Note: the PDK is modified. The flow below ran on IHP SG13G2 with a modified .lib file, in which the cells' delays, pin capacitances and power were randomly rescaled. The results are therefore not those of the original IHP SG13G2. The other PDK files (.lef, .gds, wire RC) are unchanged.

===== src/rtl/compl_sched_if.sv =====
// Request/operand/result bundle between the operand producers and the time-shared complement engine.
// The master drives requests, operands and modes; the slave returns the grant, status and results.
interface compl_sched_if #(
  parameter int WIDTH = 3
);
  logic [1:0]       req;
  logic [WIDTH-1:0] data0;
  logic [WIDTH-1:0] data1;
  logic [1:0]       mode;
  logic [1:0]       gnt;
  logic             busy;
  logic [1:0]       done;
  logic [WIDTH-1:0] result;

  modport master (
    output req, data0, data1, mode,
    input  gnt, busy, done, result
  );

  modport slave (
    input  req, data0, data1, mode,
    output gnt, busy, done, result
  );
endinterface


===== src/rtl/compl_sched.sv =====
// Round-robin two-requester scheduler driving a bit-serial 1's/2's complement engine, LSB first.
// Optional macro COMPL_SCHED_MODE_EN honours the per-requester mode; when undefined, every job uses 2's complement.
module compl_sched #(
  parameter int WIDTH = 3
) (
  input  logic          clk,
  input  logic          rst_n,
  compl_sched_if.slave  bus
);
  localparam int CW = $clog2(WIDTH);

  localparam logic [1:0] S_IDLE  = 2'd0;
  localparam logic [1:0] S_SHIFT = 2'd1;
  localparam logic [1:0] S_DONE  = 2'd2;

  logic [1:0]       r_state;
  logic [WIDTH-1:0] r_shift;
  logic [WIDTH-1:0] r_acc;
  logic [WIDTH-1:0] r_result;
  logic [CW-1:0]    r_cnt;
  logic             r_seen;
  logic             r_ptr;
  logic [1:0]       r_gnt;

  logic             w_win;
  logic             w_twos;
  logic             w_bit;
  logic             w_out;
  logic             w_last;

  // NOTE: every always_comb output gets a default first, so no path can infer a latch.
  always_comb begin
    w_win = r_ptr;
    if (bus.req == 2'b01)      w_win = 1'b0;
    else if (bus.req == 2'b10) w_win = 1'b1;
  end

`ifdef COMPL_SCHED_MODE_EN
  logic r_mode;

  always_ff @(posedge clk or negedge rst_n) begin
    if (!rst_n)                                  r_mode <= 1'b0;
    else if (r_state == S_IDLE && bus.req != 2'b00) r_mode <= bus.mode[w_win];
  end

  assign w_twos = r_mode;
`else
  assign w_twos = 1'b1;
`endif

  // 2's complement passes bits through up to and including the first one, then inverts.
  assign w_bit  = r_shift[0];
  assign w_out  = w_twos ? (r_seen ? ~w_bit : w_bit) : ~w_bit;
  assign w_last = (r_cnt == CW'(WIDTH - 1));

  // NOTE: sequential state uses non-blocking assignments so all registers update from pre-edge values.
  always_ff @(posedge clk or negedge rst_n) begin
    if (!rst_n) begin
      r_state  <= S_IDLE;
      r_shift  <= '0;
      r_acc    <= '0;
      r_result <= '0;
      r_cnt    <= '0;
      r_seen   <= 1'b0;
      r_ptr    <= 1'b0;
      r_gnt    <= 2'b00;
    end else begin
      case (r_state)
        S_IDLE: begin
          if (bus.req != 2'b00) begin
            r_shift <= w_win ? bus.data1 : bus.data0;
            r_gnt   <= w_win ? 2'b10 : 2'b01;
            r_cnt   <= '0;
            r_seen  <= 1'b0;
            r_state <= S_SHIFT;
          end
        end
        S_SHIFT: begin
          r_shift <= r_shift >> 1;
          r_acc   <= {w_out, r_acc[WIDTH-1:1]};
          r_seen  <= r_seen | w_bit;
          r_cnt   <= r_cnt + CW'(1);
          if (w_last) begin
            // Publish the final accumulator value so result is already valid during DONE.
            r_result <= {w_out, r_acc[WIDTH-1:1]};
            r_state  <= S_DONE;
          end
        end
        S_DONE: begin
          r_ptr   <= ~r_gnt[1];
          r_gnt   <= 2'b00;
          r_state <= S_IDLE;
        end
        default: r_state <= S_IDLE;
      endcase
    end
  end

  assign bus.gnt    = r_gnt;
  assign bus.busy   = (r_state != S_IDLE);
  assign bus.done   = (r_state == S_DONE) ? r_gnt : 2'b00;
  assign bus.result = r_result;
endmodule


===== src/flat_wrapper.sv =====
// flat-port wrapper written by rule: the top's interface ports become plain ports
module compl_sched_flat 
#(
  parameter int WIDTH = 3
)
  (clk, rst_n, bus_req, bus_data0, bus_data1, bus_mode, bus_gnt, bus_busy, bus_done, bus_result);
  compl_sched_if #(.WIDTH(WIDTH)) bus_i ();
  input  logic clk;
  input  logic rst_n;
  input wire logic [$bits(bus_i.req)-1:0] bus_req;
  input wire logic [$bits(bus_i.data0)-1:0] bus_data0;
  input wire logic [$bits(bus_i.data1)-1:0] bus_data1;
  input wire logic [$bits(bus_i.mode)-1:0] bus_mode;
  output wire logic [$bits(bus_i.gnt)-1:0] bus_gnt;
  output wire logic [$bits(bus_i.busy)-1:0] bus_busy;
  output wire logic [$bits(bus_i.done)-1:0] bus_done;
  output wire logic [$bits(bus_i.result)-1:0] bus_result;
  assign bus_i.req = bus_req;
  assign bus_i.data0 = bus_data0;
  assign bus_i.data1 = bus_data1;
  assign bus_i.mode = bus_mode;
  assign bus_gnt = bus_i.gnt;
  assign bus_busy = bus_i.busy;
  assign bus_done = bus_i.done;
  assign bus_result = bus_i.result;
  compl_sched #(.WIDTH(WIDTH)) u_core (.clk(clk), .rst_n(rst_n), .bus(bus_i));
endmodule

===== config.mk =====
export PLATFORM = ihp-sg13g2
export DESIGN_NAME = compl_sched_flat
export DESIGN_NICKNAME = d
export VERILOG_FILES = /design/src/rtl/compl_sched_if.sv /design/src/rtl/compl_sched.sv /design/src/flat_wrapper.sv
export SDC_FILE = /design/constraint.sdc
export NUM_CORES = 1
export LEC_CHECK = 0
export BUFFER_PORTS_ARGS = -buffer_cell sg13g2_buf_2
export CAP_MARGIN = 0
export CORE_AREA = 20 20 83 86
export DETAILED_ROUTE_END_ITERATION = 16
export DIE_AREA = 0 0 103 106
export LIB_FILES = /design/modified/sg13g2_stdcell_typ_1p20V_25C.lib
export MAX_ROUTING_LAYER = Metal4
export PLACE_DENSITY = 0.55
export SLEW_MARGIN = 30
export SYNTH_ARGS = -nofsm -noshare
export SYNTH_HDL_FRONTEND = slang
export SYNTH_SLANG_ARGS = --single-unit

===== constraint.sdc =====
create_clock -name clk -period 0.8 [get_ports clk]
set_clock_uncertainty 0.15 [all_clocks]
set_input_delay 0 -clock clk [delete_from_list [all_inputs] [get_ports clk]]
set_output_delay 0 -clock clk [all_outputs]
set_load 0.01 [all_outputs]

===== ihp-sg13g2_excerpts/config.mk =====
# From ihp-sg13g2/config.mk (excerpt)
# The design's config.mk overrides what is set with ?=.
export DONT_USE_CELLS += \
sg13g2_lgcp_1 \
sg13g2_sighold \
sg13g2_slgcp_1 \
sg13g2_dfrbp_2
export IO_PLACER_V ?= Metal2
export IO_PLACER_H ?= Metal3
export CORE_MARGIN ?= 17.5
export PLACE_DENSITY ?= 0.65
export MIN_ROUTING_LAYER    ?= Metal2
export MAX_ROUTING_LAYER    ?= Metal5

===== ihp-sg13g2_excerpts/tech.lef =====
# From ihp-sg13g2/lef/sg13g2_tech.lef (excerpt)
LAYER Metal1
  TYPE ROUTING ;
  DIRECTION HORIZONTAL ;
  PITCH 0.42 ;
  WIDTH 0.16 ;
END Metal1
LAYER Metal2
  TYPE ROUTING ;
  DIRECTION VERTICAL ;
  PITCH 0.48 ;
  WIDTH 0.20 ;
END Metal2
LAYER Metal3
  TYPE ROUTING ;
  DIRECTION HORIZONTAL ;
  PITCH 0.42 ;
  WIDTH 0.20 ;
END Metal3
LAYER Metal4
  TYPE ROUTING ;
  DIRECTION VERTICAL ;
  PITCH 0.48 ;
  WIDTH 0.20 ;
END Metal4
LAYER Metal5
  TYPE ROUTING ;
  DIRECTION HORIZONTAL ;
  PITCH 0.42 ;
  WIDTH 0.20 ;
END Metal5
# From ihp-sg13g2/lef/sg13g2_stdcell.lef (excerpt)
SITE CoreSite
  CLASS CORE ;
  SIZE 0.48 BY 3.78 ;
END CoreSite

===== ihp-sg13g2_excerpts/setRC.tcl =====
# From ihp-sg13g2/setRC.tcl (excerpt)
# kohm/um and pF/um, for estimates until the routed wires are extracted.
set_layer_rc -layer Metal2 -resistance 2.53519E-03 -capacitance 1.69121E-04
set_layer_rc -layer Metal3 -resistance 1.54329E-03 -capacitance 1.82832E-04
set_layer_rc -layer Metal4 -resistance 6.31424E-04 -capacitance 1.66454E-04
set_layer_rc -layer Metal5 -resistance 6.84051E-04 -capacitance 8.57431E-05
set_wire_rc -signal -resistance 2.07259E-03 -capacitance 1.73072E-04
set_wire_rc -clock -resistance 2.48603E-03 -capacitance 1.44812E-04

===== ihp-sg13g2_excerpts/modified/cells.lib =====
/* modified .lib (not the original values) */
/* An excerpt, not the whole library; the values are the modified ones that the flow read. It holds,
   for a selection of cell families, the type with the most instances after synthesis (run 1). It
   also covers part of the worst setup path after synthesis (run 1). Some of that path's arcs have
   their delay table, with only the index points near the path's slews and loads. Where several
   tables fit an arc's edges, the slowest sets its delay; tables that set no delay on this path are
   left out. The other tables are samples, cut to their first index points. Other cells, attributes
   and tables are omitted. */
/* /design/modified/sg13g2_stdcell_typ_1p20V_25C.lib (modified) */
library (sg13g2_stdcell_typ_1p20V_25C) {
  delay_model : table_lookup;
  capacitive_load_unit (1,pf);
  leakage_power_unit : "1pW";
  time_unit : "1ns";
  voltage_unit : "1V";
  nom_voltage : 1.2;
  power_lut_template (POWER_7x7ds1) {
    variable_1 : input_transition_time;
    variable_2 : total_output_net_capacitance;
  }
  lu_table_template (TIMING_DELAY_7x7ds1) {
    variable_1 : input_net_transition;
    variable_2 : total_output_net_capacitance;
  }
  power_lut_template (passive_POWER_7x1ds1) {
    variable_1 : input_transition_time;
  }
  cell (sg13g2_a22oi_1) {
    area : 10.8486;
    cell_leakage_power : 136.088;
    pin (Y) {
      direction : "output";
      function : "!((A1*A2)+(B1*B2))";
      timing () {
        related_pin : "A1";
        timing_sense : negative_unate;
        timing_type : combinational;
        cell_rise (TIMING_DELAY_7x7ds1) {
          index_1 ("0.0186, 0.0966, 0.174");
          index_2 ("0.001, 0.0234, 0.039");
          values ( \
            "0.0410972, 0.141018, 0.209563", \
            "0.0623413, 0.166331, 0.235159", \
            "0.0749744, 0.1874, 0.256844" \
          );
        }
      }
    }
    pin (A1) {
      direction : "input";
      capacitance : 0.00332086;
    }
    pin (A2) {
      direction : "input";
      capacitance : 0.00331239;
    }
    pin (B1) {
      direction : "input";
      capacitance : 0.00325052;
    }
    pin (B2) {
      direction : "input";
      capacitance : 0.00322647;
    }
  }
  cell (sg13g2_and2_1) {
    area : 9.072;
    cell_leakage_power : 174.765;
    pin (X) {
      direction : "output";
      function : "(A*B)";
      timing () {
        related_pin : "A";
        timing_sense : positive_unate;
        timing_type : combinational;
        cell_rise (TIMING_DELAY_7x7ds1) {
          index_1 ("0.0186, 0.0966");
          index_2 ("0.001, 0.0234");
          values ( \
            "0.0477342, 0.097259", \
            "0.0709108, 0.121136" \
          );
        }
      }
    }
    pin (A) {
      direction : "input";
      capacitance : 0.00236458;
    }
    pin (B) {
      direction : "input";
      capacitance : 0.00235859;
    }
  }
  cell (sg13g2_buf_8) {
    area : 23.5872;
    cell_leakage_power : 651.129;
    pin (X) {
      direction : "output";
      function : "A";
      timing () {
        related_pin : "A";
        timing_sense : positive_unate;
        timing_type : combinational;
        cell_rise (TIMING_DELAY_7x7ds1) {
          index_1 ("0.0186, 0.0966");
          index_2 ("0.001, 0.1872");
          values ( \
            "0.0508421, 0.117127", \
            "0.0852474, 0.152602" \
          );
        }
      }
    }
    pin (A) {
      direction : "input";
      capacitance : 0.00985065;
    }
  }
  cell (sg13g2_dfrbpq_1) {
    area : 48.9888;
    cell_leakage_power : 525.831;
    pin (Q) {
      direction : "output";
      function : "IQ";
      timing () {
        related_pin : "CLK";
        timing_sense : non_unate;
        timing_type : rising_edge;
        cell_rise (TIMING_DELAY_7x7ds1) {
          index_1 ("0.0186, 0.0966");
          index_2 ("0.001, 0.0234, 0.039");
          values ( \
            "0.12036, 0.170598, 0.203951", \
            "0.14929, 0.199971, 0.233413" \
          );
        }
      }
    }
    pin (CLK) {
      direction : "input";
      capacitance : 0.00312974;
      internal_power () {
        rise_power (passive_POWER_7x1ds1) {
          index_1 ("0.0186, 0.0966, 0.174");
          values ( \
            "0.0109363, 0.0105539, 0.01058" \
          );
        }
      }
    }
    pin (D) {
      direction : "input";
      capacitance : 0.00160417;
    }
    pin (RESET_B) {
      direction : "input";
      capacitance : 0.00574793;
    }
    ff (IQ,IQN) {
      clear : "RESET_B'";
      clocked_on : "CLK";
      next_state : "D";
    }
  }
  cell (sg13g2_inv_1) {
    area : 5.4432;
    cell_leakage_power : 40.322;
    pin (Y) {
      direction : "output";
      function : "!(A)";
      timing () {
        related_pin : "A";
        timing_sense : negative_unate;
        timing_type : combinational;
        cell_rise (TIMING_DELAY_7x7ds1) {
          index_1 ("0.0186, 0.0966");
          index_2 ("0.001, 0.0234, 0.039");
          values ( \
            "0.0158348, 0.0653706, 0.0986655", \
            "0.0306717, 0.0980818, 0.132703" \
          );
        }
      }
    }
    pin (A) {
      direction : "input";
      capacitance : 0.00309685;
    }
  }
  cell (sg13g2_mux2_1) {
    area : 18.144;
    cell_leakage_power : 266.046;
    pin (X) {
      direction : "output";
      function : "(!S*A0)+(S*A1)";
      timing () {
        related_pin : "S";
        timing_sense : negative_unate;
        timing_type : combinational;
        when : "(A0 * !A1)";
        cell_fall (TIMING_DELAY_7x7ds1) {
          index_1 ("0.0186, 0.0966");
          index_2 ("0.001, 0.0234, 0.039");
          values ( \
            "0.139993, 0.206731, 0.243219", \
            "0.173712, 0.240377, 0.276988" \
          );
        }
      }
      internal_power () {
        related_pin : "S";
        rise_power (POWER_7x7ds1) {
          index_1 ("0.0186, 0.0966, 0.174");
          index_2 ("0.001, 0.0234");
          values ( \
            "0.0100752, 0.0104977", \
            "0.00997383, 0.0103749", \
            "0.0099392, 0.0102617" \
          );
        }
      }
    }
    pin (A0) {
      direction : "input";
      capacitance : 0.00214102;
    }
    pin (A1) {
      direction : "input";
      capacitance : 0.00222115;
    }
    pin (S) {
      direction : "input";
      capacitance : 0.00388874;
    }
  }
  cell (sg13g2_nand2_1) {
    area : 7.2576;
    cell_leakage_power : 95.0574;
    pin (Y) {
      direction : "output";
      function : "!(A*B)";
      timing () {
        related_pin : "A";
        timing_sense : negative_unate;
        timing_type : combinational;
        cell_rise (TIMING_DELAY_7x7ds1) {
          index_1 ("0.0186, 0.0966");
          index_2 ("0.001, 0.0234, 0.039");
          values ( \
            "0.0152211, 0.0581964, 0.0871643", \
            "0.0292828, 0.0867737, 0.116775" \
          );
        }
      }
    }
    pin (A) {
      direction : "input";
      capacitance : 0.00213559;
    }
    pin (B) {
      direction : "input";
      capacitance : 0.00220381;
    }
  }
  cell (sg13g2_nor2_1) {
    area : 7.2576;
    cell_leakage_power : 64.6803;
    pin (Y) {
      direction : "output";
      function : "!(A+B)";
    }
    pin (A) {
      direction : "input";
      capacitance : 0.00285824;
    }
    pin (B) {
      direction : "input";
      capacitance : 0.00274392;
    }
  }
  cell (sg13g2_nor2b_2) {
    area : 12.7008;
    pin (Y) {
      direction : "output";
      function : "!(A+!B_N)";
      timing () {
        related_pin : "B_N";
        timing_sense : positive_unate;
        timing_type : combinational;
        cell_rise (TIMING_DELAY_7x7ds1) {
          index_1 ("0.0186, 0.0966");
          index_2 ("0.001, 0.0468, 0.078");
          values ( \
            "0.075415, 0.205423, 0.291629", \
            "0.111921, 0.242042, 0.328522" \
          );
        }
      }
    }
    pin (A) {
      direction : "input";
      capacitance : 0.00533135;
    }
    pin (B_N) {
      direction : "input";
      capacitance : 0.00251964;
    }
  }
  cell (sg13g2_o21ai_1) {
    area : 9.072;
    cell_leakage_power : 121.574;
    pin (Y) {
      direction : "output";
      function : "!((A1+A2)*B1)";
      timing () {
        related_pin : "A1";
        timing_sense : negative_unate;
        timing_type : combinational;
        cell_rise (TIMING_DELAY_7x7ds1) {
          index_1 ("0.0186, 0.0966");
          index_2 ("0.001, 0.0234, 0.039");
          values ( \
            "0.0701836, 0.234808, 0.347533", \
            "0.100116, 0.268834, 0.381856" \
          );
        }
      }
      internal_power () {
        related_pin : "B1";
        rise_power (POWER_7x7ds1) {
          index_1 ("0.0186, 0.0966, 0.174");
          index_2 ("0.001, 0.0234, 0.039");
          values ( \
            "0.00146722, 0.00191215, 0.00190555", \
            "0.00133435, 0.00170767, 0.00174143", \
            "0.00146281, 0.00158234, 0.00170048" \
          );
        }
      }
    }
    pin (A1) {
      direction : "input";
      capacitance : 0.0028321;
    }
    pin (A2) {
      direction : "input";
      capacitance : 0.0028061;
    }
    pin (B1) {
      direction : "input";
      capacitance : 0.00269609;
    }
  }
  cell (sg13g2_or2_1) {
    area : 9.072;
    cell_leakage_power : 90.767;
    pin (X) {
      direction : "output";
      function : "(A+B)";
      timing () {
        related_pin : "A";
        timing_sense : positive_unate;
        timing_type : combinational;
        cell_rise (TIMING_DELAY_7x7ds1) {
          index_1 ("0.0186, 0.0966");
          index_2 ("0.001, 0.0234");
          values ( \
            "0.0434024, 0.0942026", \
            "0.0720184, 0.123222" \
          );
        }
      }
    }
    pin (A) {
      direction : "input";
      capacitance : 0.00192563;
    }
    pin (B) {
      direction : "input";
      capacitance : 0.00179175;
    }
  }
  cell (sg13g2_xnor2_1) {
    area : 14.5152;
    cell_leakage_power : 198.662;
    pin (Y) {
      direction : "output";
      function : "!(A^B)";
      timing () {
        related_pin : "A";
        timing_sense : non_unate;
        timing_type : combinational;
        cell_rise (TIMING_DELAY_7x7ds1) {
          index_1 ("0.0186, 0.0966, 0.174");
          index_2 ("0.001, 0.0234");
          values ( \
            "0.0451488, 0.154724", \
            "0.0680084, 0.181424", \
            "0.0822092, 0.204485" \
          );
        }
      }
    }
    pin (A) {
      direction : "input";
      capacitance : 0.00579044;
    }
    pin (B) {
      direction : "input";
      capacitance : 0.00524096;
    }
  }
}

The following results are with the modified .lib, not the original.
=== Yosys cells after proc, flatten, opt, wreduce, memory -nomap -nowiden ===
Cells that the tools add are included.

* Add/sub/neg operators: 1
* Equality and inequality tests: 7
* Muxes and demuxes: 17
* Bitwise logic cells: 3
* Reductions and logical operators: 9

{| class="wikitable"
|+ Operators by type and width
! kind !! count
|-
| two-way mux 2 bit || 6
|-
| one-hot mux 2 bit (2 select lines) || 3
|-
| AND reduction 2 bit || 4
|-
| nonzero test 2 bit || 4
|-
| == test 2 bit, second input constant || 3
|-
| two-way mux 3 bit || 2
|-
| one-hot mux 3 bit (2 select lines) || 1
|-
| == test 2 x 1 -> 1 bit, second input constant || 2
|-
| two-way mux 1 bit || 4
|-
| inequality test 2 x 1 -> 1 bit, second input constant || 2
|-
| adder 2 x 1 -> 2 bit, second input constant || 1
|-
| zero test 2 bit || 1
|-
| NOT 1 bit || 2
|-
| one-hot mux 1 bit (2 select lines) || 1
|-
| bitwise OR 1 bit || 1
|}

* Register bits: 17
* Input port bits: 12
* Output and inout port bits: 8
* Word-level logic and storage cells: 45

=== Depth between registers and ports, before layout ===
Gate-level depths: netlist (run 1).

* Depth in word-level cells: 6
* Gate-level depth with buffers: 5
* Depth with buffers taken out: 4

=== Least setup slack after synthesis (run 1) ===
OpenSTA, ideal clock, no wires.

* Path kind: register to register
* Start: register u_core.r_state[0]
* End: register u_core.r_result[0] (netlist: u_core.bus.result[0])
* Library setup time: 0.094 ns
* Arrival time: 0.599 ns
* Data required time: 0.556 ns
* Path slack: -0.043 ns
* Cell stages (with the launch flop): 5
* Path buffers: 1
* Clock period less this slack: 0.843 ns
* Path through: dfrbpq_1 nor2b_2 and2_1 buf_8 mux2_1

* Cells in the longest elaborated chain, start to end: 2

{| class="wikitable"
|+ Ends and longest elaborated chain
! what !! line !! text
|-
| start: declaration || compl_sched.sv:16 || <nowiki>logic [1:0] r_state;</nowiki>
|-
| start signal: assignment || compl_sched.sv:59 || <nowiki>r_state <= S_IDLE;</nowiki>
|-
| start signal: assignment || compl_sched.sv:75 || <nowiki>r_state <= S_SHIFT;</nowiki>
|-
| start signal: assignment || compl_sched.sv:86 || <nowiki>r_state <= S_DONE;</nowiki>
|-
| == test 2 x 1 -> 1 bit || compl_sched.sv:68 || <nowiki>case (r_state)</nowiki>
|-
| AND reduction 2 bit (no source line) || - ||
|-
| end signal: assignment || compl_sched.sv:85 || <nowiki>r_result <= {w_out, r_acc[WIDTH-1:1]};</nowiki>
|-
| end: declaration || compl_sched.sv:19 || <nowiki>logic [WIDTH-1:0] r_result;</nowiki>
|}

Every way passes these cells.
A chain may end at the register's enable or synchronous reset.

=== Worst setup path after layout (run 1) ===
* Start: register u_core.r_ptr
* End: register u_core.r_shift[2]

* Cells in the longest elaborated chain, start to end: 5

{| class="wikitable"
|+ Ends and longest elaborated chain
! what !! line !! text
|-
| start: declaration || compl_sched.sv:22 || <nowiki>logic r_ptr;</nowiki>
|-
| start signal: assignment || compl_sched.sv:90 || <nowiki>r_ptr <= ~r_gnt[1];</nowiki>
|-
| two-way mux 1 bit || compl_sched.sv:35 || <nowiki>else if (bus.req == 2'b10) w_win = 1'b1;</nowiki>
|-
| two-way mux 1 bit || compl_sched.sv:34 || <nowiki>if (bus.req == 2'b01) w_win = 1'b0;</nowiki>
|-
| two-way mux 3 bit || compl_sched.sv:71 || <nowiki>r_shift <= w_win ? bus.data1 : bus.data0;</nowiki>
|-
| two-way mux 3 bit || compl_sched.sv:70 || <nowiki>if (bus.req != 2'b00) begin</nowiki>
|-
| one-hot mux 3 bit (2 select lines) || compl_sched.sv:68 ||
|-
| end signal: assignment || compl_sched.sv:71 ||
|-
| end signal: assignment || compl_sched.sv:79 || <nowiki>r_shift <= r_shift >> 1;</nowiki>
|-
| end: declaration || compl_sched.sv:17 || <nowiki>logic [WIDTH-1:0] r_shift;</nowiki>
|}

Every way passes these cells. The select of a mux whose other input is x is not followed.

=== The excerpt's cells in the synthesized netlist (run 1) ===
{| class="wikitable"
|+ Cells by type
! cell !! count !! total area (µm²)
|-
| dfrbpq_1 || 16 || 783.8
|-
| o21ai_1 || 9 || 81.6
|-
| inv_1 || 9 || 49.0
|-
| mux2_1 || 6 || 108.9
|-
| nand2_1 || 6 || 43.5
|-
| a22oi_1 || 5 || 54.2
|-
| nor2_1 || 5 || 36.3
|-
| and2_1 || 4 || 36.3
|-
| or2_1 || 2 || 18.1
|-
| buf_8 || 1 || 23.6
|-
| xnor2_1 || 1 || 14.5
|-
| nor2b_2 || 1 || 12.7
|-
| other types (8) || 11 || 112.5
|-
| total || 76 || 1375.1
|}

=== Slew, load and delay along the worst setup path after synthesis (run 1) ===
OpenSTA, ideal clock, no wires.

* Path kind: register to register
* Clock arrival at the launching flip-flop: 0.0000 ns

{| class="wikitable"
|+ Arcs
! cell !! arc !! edge in and out !! input transition (ns) !! load capacitance (pF) !! arc delay (ns) !! output arrival (ns)
|-
| dfrbpq_1 || CLK to Q || rise to rise || 0.0000 || 0.0224 || 0.1614 || 0.1614
|-
| nor2b_2 || B_N to Y || rise to rise || 0.0765 || 0.0154 || 0.1436 || 0.3049
|-
| and2_1 || A to X || rise to rise || 0.0817 || 0.0100 || 0.0866 || 0.3916
|-
| buf_8 || A to X || rise to rise || 0.0396 || 0.0154 || 0.0653 || 0.4568
|-
| mux2_1 || S to X || rise to fall || 0.0203 || 0.0016 || 0.1426 || 0.5994
|}

* Arrival time: 0.5994 ns
* Data required time: 0.5560 ns
* Path slack: -0.0434 ns

The following results are with the modified .lib, not the original.
==> results of run 1 <==
## cell usage after synthesis, drive strengths merged
library cell	n	area, µm²
nor2	6	47.2
or2	2	18.1
a21o	2	25.4
nand2	6	43.5
nor2b	3	30.8
nor3	1	9.07
buf	2	30.8
a22oi	5	54.2
nand2b	2	18.1
inv	9	49.0
o21ai	9	81.6
and2	4	36.3
a21oi	1	9.07
xnor2	1	14.5
dfrbpq	16	784
xor2	1	14.5
mux2	6	109
## stage by stage
stage	area (µm²)	setup slack, ps	std cells	total power [mW]
finish	1880	-44.5	124	2.97
global route	1880	-117	124	3.17
CTS	1770	-50.3	117	2.92
detailed placement	1570	-101	100	2.56
global placement	1570	-68.7	100	2.55
floorplan	1380	-29.3	76	2.28
## critical path: cells and delay by family, from the launching register on
family	cells	cell delay [ps]
flip-flops	1	160
AO/OA/AOI/OAI	2	160
AND/OR/NAND/NOR	1	30
multiplexers	1	160
buffers and inverters	1	100
## flip-flops by register name, summed over array words and instances, names as in the netlist
signal and count:
u_core.r_ptr 1, u_core.r_acc 2, u_core.r_cnt 2, u_core.bus.gnt 2, u_core.r_shift 3, u_core.r_state 2
u_core.r_seen 1, u_core.bus.result 3
## cell type report
cell class / instances / area [µm²] / area share (%)
repair buffers: 42 / 452 / 24.0
multi-input cells: 49 / 524 / 27.9
inverters: 9 / 49.0 / 2.60
flip-flops and latches: 16 / 789 / 41.9
clock buffers: 8 / 67.1 / 3.57
## final timing paths
check / startpoint / to / slack, ps / depth (start not counted)
min reg2reg: u_core.r_shift[2]$_DFFE_PN0P_ / u_core.r_shift[2]$_DFFE_PN0P_ / 80 / 2
max reg2reg: u_core.r_ptr$_DFFE_PN0P_ / u_core.r_shift[2]$_DFFE_PN0P_ / -40 / 5
min in group asynchronous: rst_n / u_core.r_seen$_DFFE_PN0P_ / 150 / 2
min: bus_req[1] / u_core.bus.gnt[0]$_DFFE_PN0P_ / -20 / 5
max in group asynchronous: rst_n / u_core.bus.result[0]$_DFFE_PN0P_ / 110 / 3
max: u_core.r_ptr$_DFFE_PN0P_ / u_core.r_shift[2]$_DFFE_PN0P_ / -40 / 5
## layer usage
layer   GRT usage (%)  up-vias  routed length, µm
Metal1              -      357                  -
Metal4              0        0                 25
Metal3           5.69        4               1020
Metal2           8.78      252               1410
Metal5              -        -                  0
## logic make-up after synthesis
kind of cell	Yosys count	synth area share (%)
flip-flops	16	57.0
AO/OA/AOI/OAI	17	12.4
AND/OR/NAND/NOR	24	14.8
buffers and inverters	11	5.81
multiplexers	6	7.92
XOR/XNOR	2	2.11
## repair_timing
action,CTS,global route
hold buffers,7,2
gates cloned,0,0
setup endpoints to repair,5,9
gates resized for setup,3,6
endpoints found under the hold margin,17,1
pin swaps,2,3
setup buffers,2,5
## where the power goes
| part | switching [mW] | total, mW | internal (mW) |
|---|---|---|---|
| registers | 0.166 | 1.76 | 1.60 |
| clock network | 0.191 | 0.314 | 0.123 |
| logic | 0.421 | 0.897 | 0.477 |
==> run metrics, run 1 <==
Yosys reg bits 16; final RePlAce weighted congestion between 0.6 and 0.7; Power Dens Cells between 1500 and 2000 nW/µm²; CP peak stage delay around 160 ps; Yosys cell types 20; core area between 3000 and 4000 µm²; Critical Path, Cell by Cell nor2_2 > o21ai_1 > buf_2 > mux2_1 > o21ai_1; Die W slightly above 100 µm; Worst Max-Slew Pin Slew roughly 200 ps; Final Hold Fails 1; Post-Route WL 2.45 mm; number of I/O pins 20; total number of vias 613; worst skew pair latency 170 ps; CP most frequent cell o21ai_1; htree depth 2; vias per cell roughly 4.9; fin crit share 106%; Worst IR Drop VDD around 0.01 V; final worst slack -44.5 ps; final core utilization between 40% and 50%; most frequent cells in the layout buf_2 (24), buf_1 (15), dfrbpq_1 (13); crit path DAT ~760 ps; CP Class flip-flop to flip-flop; vias in the first global route 664; failing checks negative hold slack, negative setup slack; DR DRC count 0; RSZ-0062 raised after global routing yes; hpwl dp approximately 1.8 mm; WL per Instance ~20 µm; status complete, but fails checks; die area roughly 11,000 µm²; pin count of the biggest net entering global routing 9; setup tns final -129 ps; global route overflow 0; CTS clk-pin slew, worst paths ~50 ps; Layout fillers roughly 230; Setup violations, final 3; TritonCTS clock tree built; # diodes 0; TritonCTS buffer count 5; Synth Area per Inst approximately 18 µm²; final net count approximately 140; hold slack -16.8 ps; final slew viol count 0; CP max-delay cell dfrbpq_2; Layout area overhead 36.8%; maxcap violations 0; CP required just over 700 ps; CTS root buf buf_2; Worst setup SP type flip-flop; crit path capture type flip-flop; YS warnings 1; Max clock buf depth 2; Worst Hold Class input pin to flip-flop; iteration count of the initial detailed-routing pass 4; Max FO, Critical Path 4; leakage 124 nW; slew margin rel. 92.2%; Max Clock Freq approximately 1200 MHz; Die Ht ~110 µm; Mapped Nets 88; post-synthesis sequential area ratio between 50 and 60%; pins over their fanout limit 0; Syn Inst Count 76; Starting DRT DRC Count 26; Starting Density 36.4%; first-pass GRT wire length approximately 4 mm; GRT Resource Usage Total about 5%; antenna violations before repair 0; Synth Cell Area 1380 µm²; num tapcells 0; I/O Buffers 17; DRT antenna net count 0; share of post-route cells with drive strength above 1 27.4%; Core Rows 16; clock tree sinks 16; min Tclk post-route 844 ps; commonest non-fill, non-tap cell in the layout buf_2
(Power assumes the default switching activity.)
==> inputs of run 2 (changes only) <==
--- a/config.mk
+++ b/config.mk
@@ -6,13 +6,13 @@
 export NUM_CORES = 1
 export LEC_CHECK = 0
 export BUFFER_PORTS_ARGS = -buffer_cell sg13g2_buf_2
-export CAP_MARGIN = 0
+export CAP_MARGIN = 10
 export CORE_AREA = 20 20 83 86
 export DETAILED_ROUTE_END_ITERATION = 16
 export DIE_AREA = 0 0 103 106
 export LIB_FILES = /design/modified/sg13g2_stdcell_typ_1p20V_25C.lib
 export MAX_ROUTING_LAYER = Metal4
-export PLACE_DENSITY = 0.55
+export PLACE_DENSITY = 0.68
 export SLEW_MARGIN = 30
 export SYNTH_ARGS = -nofsm -noshare
 export SYNTH_HDL_FRONTEND = slang
The following results are with the modified .lib, not the original.
==> run 2 against run 1 <==
The run ends with negative setup slack unresolved. Critical path depth stayed put. Cell count is 5.6% lower. Sequential share of layout area is 2.0 points higher. Fmax is 1.7% lower. Setup slack worse by 14 ps. Combinational power is 7.9% lower. Largest power group unchanged. Wire length is 3.7% lower. Register-to-register slack hardly changed. Non-clock buffer count is 6 lower.
==> run metrics, run 2 (synthesized netlist as in run 1, its figures left out) <==
CP max-delay cell dfrbpq_2; RSZ-0062 raised after global routing yes; core area 3770 µm²; CP most frequent cell o21ai_1; Power, Total 2.88 mW; pin count of the biggest net entering global routing 9; number of I/O pins 20; CP Class flip-flop to flip-flop; Worst IR Drop VDD 0.0162 V; vias per cell 5.14; CTS root buf buf_2; crit path capture type flip-flop; CP required about 700 ps; WL per Instance a little over 20 µm; GRT Resource Usage Total between 4 and 5%; DR DRC count 0; share of post-route cells with drive strength above 1 roughly a quarter; final worst slack -58.8 ps; I/O Buffers 17; Starting DRT DRC Count 42; final net count 129; CTS clk-pin slew, worst paths approximately 50 ps; CP delay by family, top flip-flops; Die W around 100 µm; min Tclk post-route ~860 ps; # diodes 0; Final Hold Fails 0; Setup violations, final 4; final RePlAce weighted congestion between 0.6 and 0.7; iteration count of the initial detailed-routing pass 4; Max clock buf depth 2; die area 10,900 µm²; Post-Route WL 2.36 mm; vias in the first global route between 600 and 700; clock tree sinks 16; Max FO, Critical Path 3; num tapcells 0; total number of vias about 600; pins over their fanout limit 0; final slew viol count 0; first-pass GRT wire length approximately 3.8 mm; DP Worst Slack -104 ps; Buf+Inv Stages, Crit Path 1; Max Clock Freq between 1000 and 1500 MHz; most frequent cells in the layout buf_2 (25), dfrbpq_1 (14), o21ai_1 (9), inv_1 (9), buf_1 (9); DRT antenna net count 0; fin crit share 107%; worst skew pair latency 170 ps; Worst setup SP type flip-flop; status complete, but fails checks; antenna violations before repair 0; Critical Path, Cell by Cell nor2_2 > o21ai_1 > buf_2 > mux2_1 > o21ai_1; TritonCTS clock tree built; Worst Hold Class input pin to flip-flop; Core Rows 16; Die Ht 106 µm; failing checks negative setup slack; htree depth 2; slew margin rel. between 90% and 100%; hpwl dp 1.75 mm; TritonCTS buffer count 5; setup tns final -169 ps; CP peak stage delay roughly 160 ps; maxcap violations 0; leakage 127 nW; Layout area overhead 30.3%; Power Dens Cells 1610 nW/µm²; Layout fillers 230; commonest non-fill, non-tap cell in the layout buf_2; hold slack about 19 ps; crit path DAT ~780 ps; global route overflow 0; Starting Density between 30% and 40%; Worst Max-Slew Pin Slew between 150 and 200 ps
==> run 2: final cells by class <==
| cell class | count | area, µm² | area share (%) |
|---|---|---|---|
| Clock buffer | 7 | 59.9 | 3.34 |
| Inverter | 9 | 49.0 | 2.73 |
| Timing Repair Buffer | 36 | 377 | 21.1 |
| Multi-Input combinational cell | 49 | 519 | 28.9 |
| Sequential cell | 16 | 787 | 43.9 |
==> run 2: final timing paths <==
path	start	endpoint	slack (ps)	depth (start not counted)
worst max register to register	u_core.r_ptr$_DFFE_PN0P_	u_core.r_shift[1]$_DFFE_PN0P_	-60	5
max in group asynchronous	rst_n	u_core.r_shift[0]$_DFFE_PN0P_	120	3
worst min register to register	u_core.r_shift[2]$_DFFE_PN0P_	u_core.r_shift[2]$_DFFE_PN0P_	80	2
min in group asynchronous	rst_n	u_core.bus.result[2]$_DFFE_PN0P_	170	2
worst min-delay path	bus_req[1]	u_core.bus.gnt[1]$_DFFE_PN0P_	20	6
worst max-delay path	u_core.r_ptr$_DFFE_PN0P_	u_core.r_shift[1]$_DFFE_PN0P_	-60	5
==> run 2: repair_timing <==
item                                    4_1_cts  5_1_grt
endpoints found under the setup margin        5        9
hold endpoints to repair                     14        1
pin swaps                                     1        0
resized for setup                             1        3
setup buffers                                 2        1
hold buffers                                  7        2
==> run 2: metrics by stage <==
step | utilization [%] | std cells | area [µm²]
after global routing | 47.5 | 117 | 1790
after floorplan | - | 76 | 1380
after detailed placement | 41.2 | 98 | 1550
final | 47.5 | 117 | 1790
after CTS | 46.3 | 114 | 1750
after global placement | 41.2 | 98 | 1550
==> run 2: power by group <==
group          internal [mW]  switching, mW  total, mW
Clock                  0.112          0.188      0.301
Sequential              1.59          0.164       1.76
Combinational          0.425          0.400      0.826
Total                   2.13          0.752       2.88
==> run 2: worst reg2reg max path, stage by stage, from the launching register on <==
cell and delay [ps]:
dfrbpq_2 160, nor2_2 30, o21ai_1 80, buf_2 100
mux2_1 160, o21ai_1 80
==> run 2: routing by layer <==
layer / part of all wire (%) / GRT usage [%] / routed length (µm)
Metal2: 58 / 8.64 / 1360
Metal3: 42 / 5.20 / 988
Metal4: 0.30 / 0 / 7
Metal5: 0 / - / 0
==> inputs of run 3 (changes only) <==
--- a/config.mk
+++ b/config.mk
@@ -5,6 +5,7 @@
 export SDC_FILE = /design/constraint.sdc
 export NUM_CORES = 1
 export LEC_CHECK = 0
+export ABC_AREA = 1
 export BUFFER_PORTS_ARGS = -buffer_cell sg13g2_buf_2
 export CAP_MARGIN = 10
 export CORE_AREA = 20 20 83 86
@@ -12,7 +13,8 @@
 export DIE_AREA = 0 0 103 106
 export LIB_FILES = /design/modified/sg13g2_stdcell_typ_1p20V_25C.lib
 export MAX_ROUTING_LAYER = Metal4
-export PLACE_DENSITY = 0.68
+export PLACE_DENSITY = 0.69
+export SKIP_LAST_GASP = 1
 export SLEW_MARGIN = 30
 export SYNTH_ARGS = -nofsm -noshare
 export SYNTH_HDL_FRONTEND = slang
The following results are with the modified .lib, not the original.
==> run 3 against run 2 <==
The flow now finishes without violations. Wire length increased by 0.98%. Cell area decreased by 0.71%. Cell count is 11% higher. Fmax increased by 18%. Non-clock buffer count shrank 7. Register-to-register slack better by 140 ps. First-iteration DRC count fell by 62%. Setup slack better by 130 ps. Critical endpoint unchanged. Clock-buffer cell count decreased by 2. Synthesized cell count increased by 26%. Combinational power is 17% lower.
==> run metrics, run 3 <==
min Tclk post-route a little over 700 ps; DRT antenna net count 0; Post-CTS Setup Inserts 0; commonest non-fill, non-tap cell in the layout nand2_1; Layout area overhead 26.4%; setup tns final 0 ps; Max FO, Critical Path 6; RSZ-0062 raised after global routing no; clock tree sinks 16; WL per Instance ~18 µm; most frequent cells in the layout nand2_1 (36), buf_2 (24), dfrbpq_1 (16); CP required roughly 730 ps; total number of vias around 660; TritonCTS clock tree built; htree depth 2; post-synthesis sequential area ratio between 50% and 60%; Starting Density between 30% and 40%; count leader, synth nand2_1; crit path DAT approximately 660 ps; fin crit share between 90% and 100%; top cell type by total area after synthesis dfrbpq_1; YS warnings 1; Power Dens Cells about 1500 nW/µm²; synth cell count leaders nand2_1 (36), dfrbpq_1 (16), inv_1 (15), o21ai_1 (9), nand3_1 (7); Mapped Nets 108; DR DRC count 0; vias in the first global route roughly 660; Setup violations, final 0; iteration count of the initial detailed-routing pass 4; post-route cell area between 1500 and 2000 µm²; final RePlAce weighted congestion 0.579; CTS clk-pin slew, worst paths 40 ps; final slew viol count 0; CTS root buf buf_2; synth top area cells dfrbpq_1 (56%), nand2_1 (19%), inv_1 (5.8%), o21ai_1 (5.8%), nand3_1 (4.5%); DP Area around 1600 µm²; pins over their fanout limit 0; slew margin rel. 95.3%; num tapcells 0; final core utilization between 40 and 50%; Die W just over 100 µm; area share of the largest cell type after synthesis 55.7%; vias per cell around 5; die area 10,900 µm²; TritonCTS buffer count 5; Most used DFF post-synth dfrbpq_1; Die Ht 106 µm; CP Class input pin to flip-flop; hpwl dp 1.74 mm; final net count approximately 140; hold slack about 65 ps; Worst setup SP type input pin; Layout fillers between 200 and 250; crit path capture type flip-flop; Core Rows 16; GRT Resource Usage Total between 5 and 6%; Starting DRT DRC Count 16; Synth Area per Inst 14.7 µm²; Worst Max-Slew Pin Slew 117 ps; share of post-route cells with drive strength above 1 between 20 and 25%; first-pass GRT wire length between 4 and 5 mm; global route overflow 0; Max clock buf depth 2; Worst Hold Class flip-flop to flip-flop; leakage between 100 and 150 nW; Post-Route WL around 2.4 mm; Worst IR Drop VDD about 0.0074 V; Power, Total about 2.6 mW; antenna violations before repair 0; pin count of the biggest net entering global routing 9; Final Hold Fails 0; core area between 3000 and 4000 µm²; status finished clean; maxcap violations 0; Max Clock Freq ~1400 MHz; number of I/O pins 20; # diodes 0; Yosys reg bits 16; Synth Cell Area 1410 µm²; Syn Inst Count 96; worst skew pair latency around 170 ps; Yosys cell types 12; I/O Buffers 17
run 3: changes by cell type after synthesis, moves of 4 or more:
cell / previous run / this run
inv_1: 9 / 15
nand3_1: 0 / 7
nand2_1: 6 / 36
a22oi_1: 5 / 0
nor2_1: 5 / 1
mux2_1: 6 / 0
and2_1: 4 / 0
run 3: per-layer routing:
layer | routed length (µm) | GRT usage [%] | vias to the layer above
Metal1 | - | - | 379
Metal2 | 1440 | 10.2 | 274
Metal3 | 908 | 4.90 | 10
Metal4 | 32 | 0 | 0
Metal5 | 0 | - | -
run 3: worst max-delay path, cell delays in order:
cell and delay [ps]:
dlygate4sd3_1 340, buf_2 80, nand2b_1 60, nand2b_1 60, nand2_1 60, nand2_1 40
nand2_1 20
run 3: kinds of logic (layout without fill, tap and decap cells):
kind of cell    Yosys count  after routing  share of synthesized area, %
flops                    16             16                          55.7
buf+inv                  17             51                          7.35
compound gates           10             10                          6.44
simple gates             52             52                          29.5
xor+xnor                  1              1                          1.03
run 3: area by class of cell:
cell class              count  area, µm²  area share, %
flip-flops and latches     16        784           44.0
multi-input cells          63        521           29.3
repair buffers             29        327           18.3
inverters                  17        103           5.81
clock buffers               5       45.4           2.55
run 3: timing repair:
action | CTS | global route
hold buffers | 9 | 0
endpoints found under the hold margin | 25 | 0
resized for setup | 0 | 0
run 3: where the power goes:
group          switching, mW  total [mW]  internal, mW
Sequential             0.119        1.69          1.57
Combinational          0.433       0.684         0.251
Clock                  0.176       0.268        0.0916
run 3: worst paths after layout:
path                       slack, ps  depth (start not counted)                            end                           from
hold / removal                    60                          2  u_core.bus.gnt[1]$_DFFE_PN0P_  u_core.bus.gnt[1]$_DFFE_PN0P_
max in group asynchronous        190                          3  u_core.r_state[0]$_DFFE_PN0P_                          rst_n
setup reg to reg                  80                          5  u_core.r_shift[1]$_DFFE_PN0P_  u_core.r_state[1]$_DFFE_PN0P_
hold reg to reg                   60                          2  u_core.bus.gnt[1]$_DFFE_PN0P_  u_core.bus.gnt[1]$_DFFE_PN0P_
setup / recovery                  70                          7  u_core.r_shift[1]$_DFFE_PN0P_                     bus_req[0]
min in group asynchronous        290                          3    u_core.r_cnt[0]$_DFFE_PN0P_                          rst_n
run 3: per-stage QoR:
stage / instances / setup WS, ps
3_5_place_dp: 116 / 89.4
4_1_cts: 130 / 67.9
5_1_grt: 130 / 4.40
2_1_floorplan: 96 / 159
3_3_place_gp: 116 / 87.2
6_report: 130 / 72.7
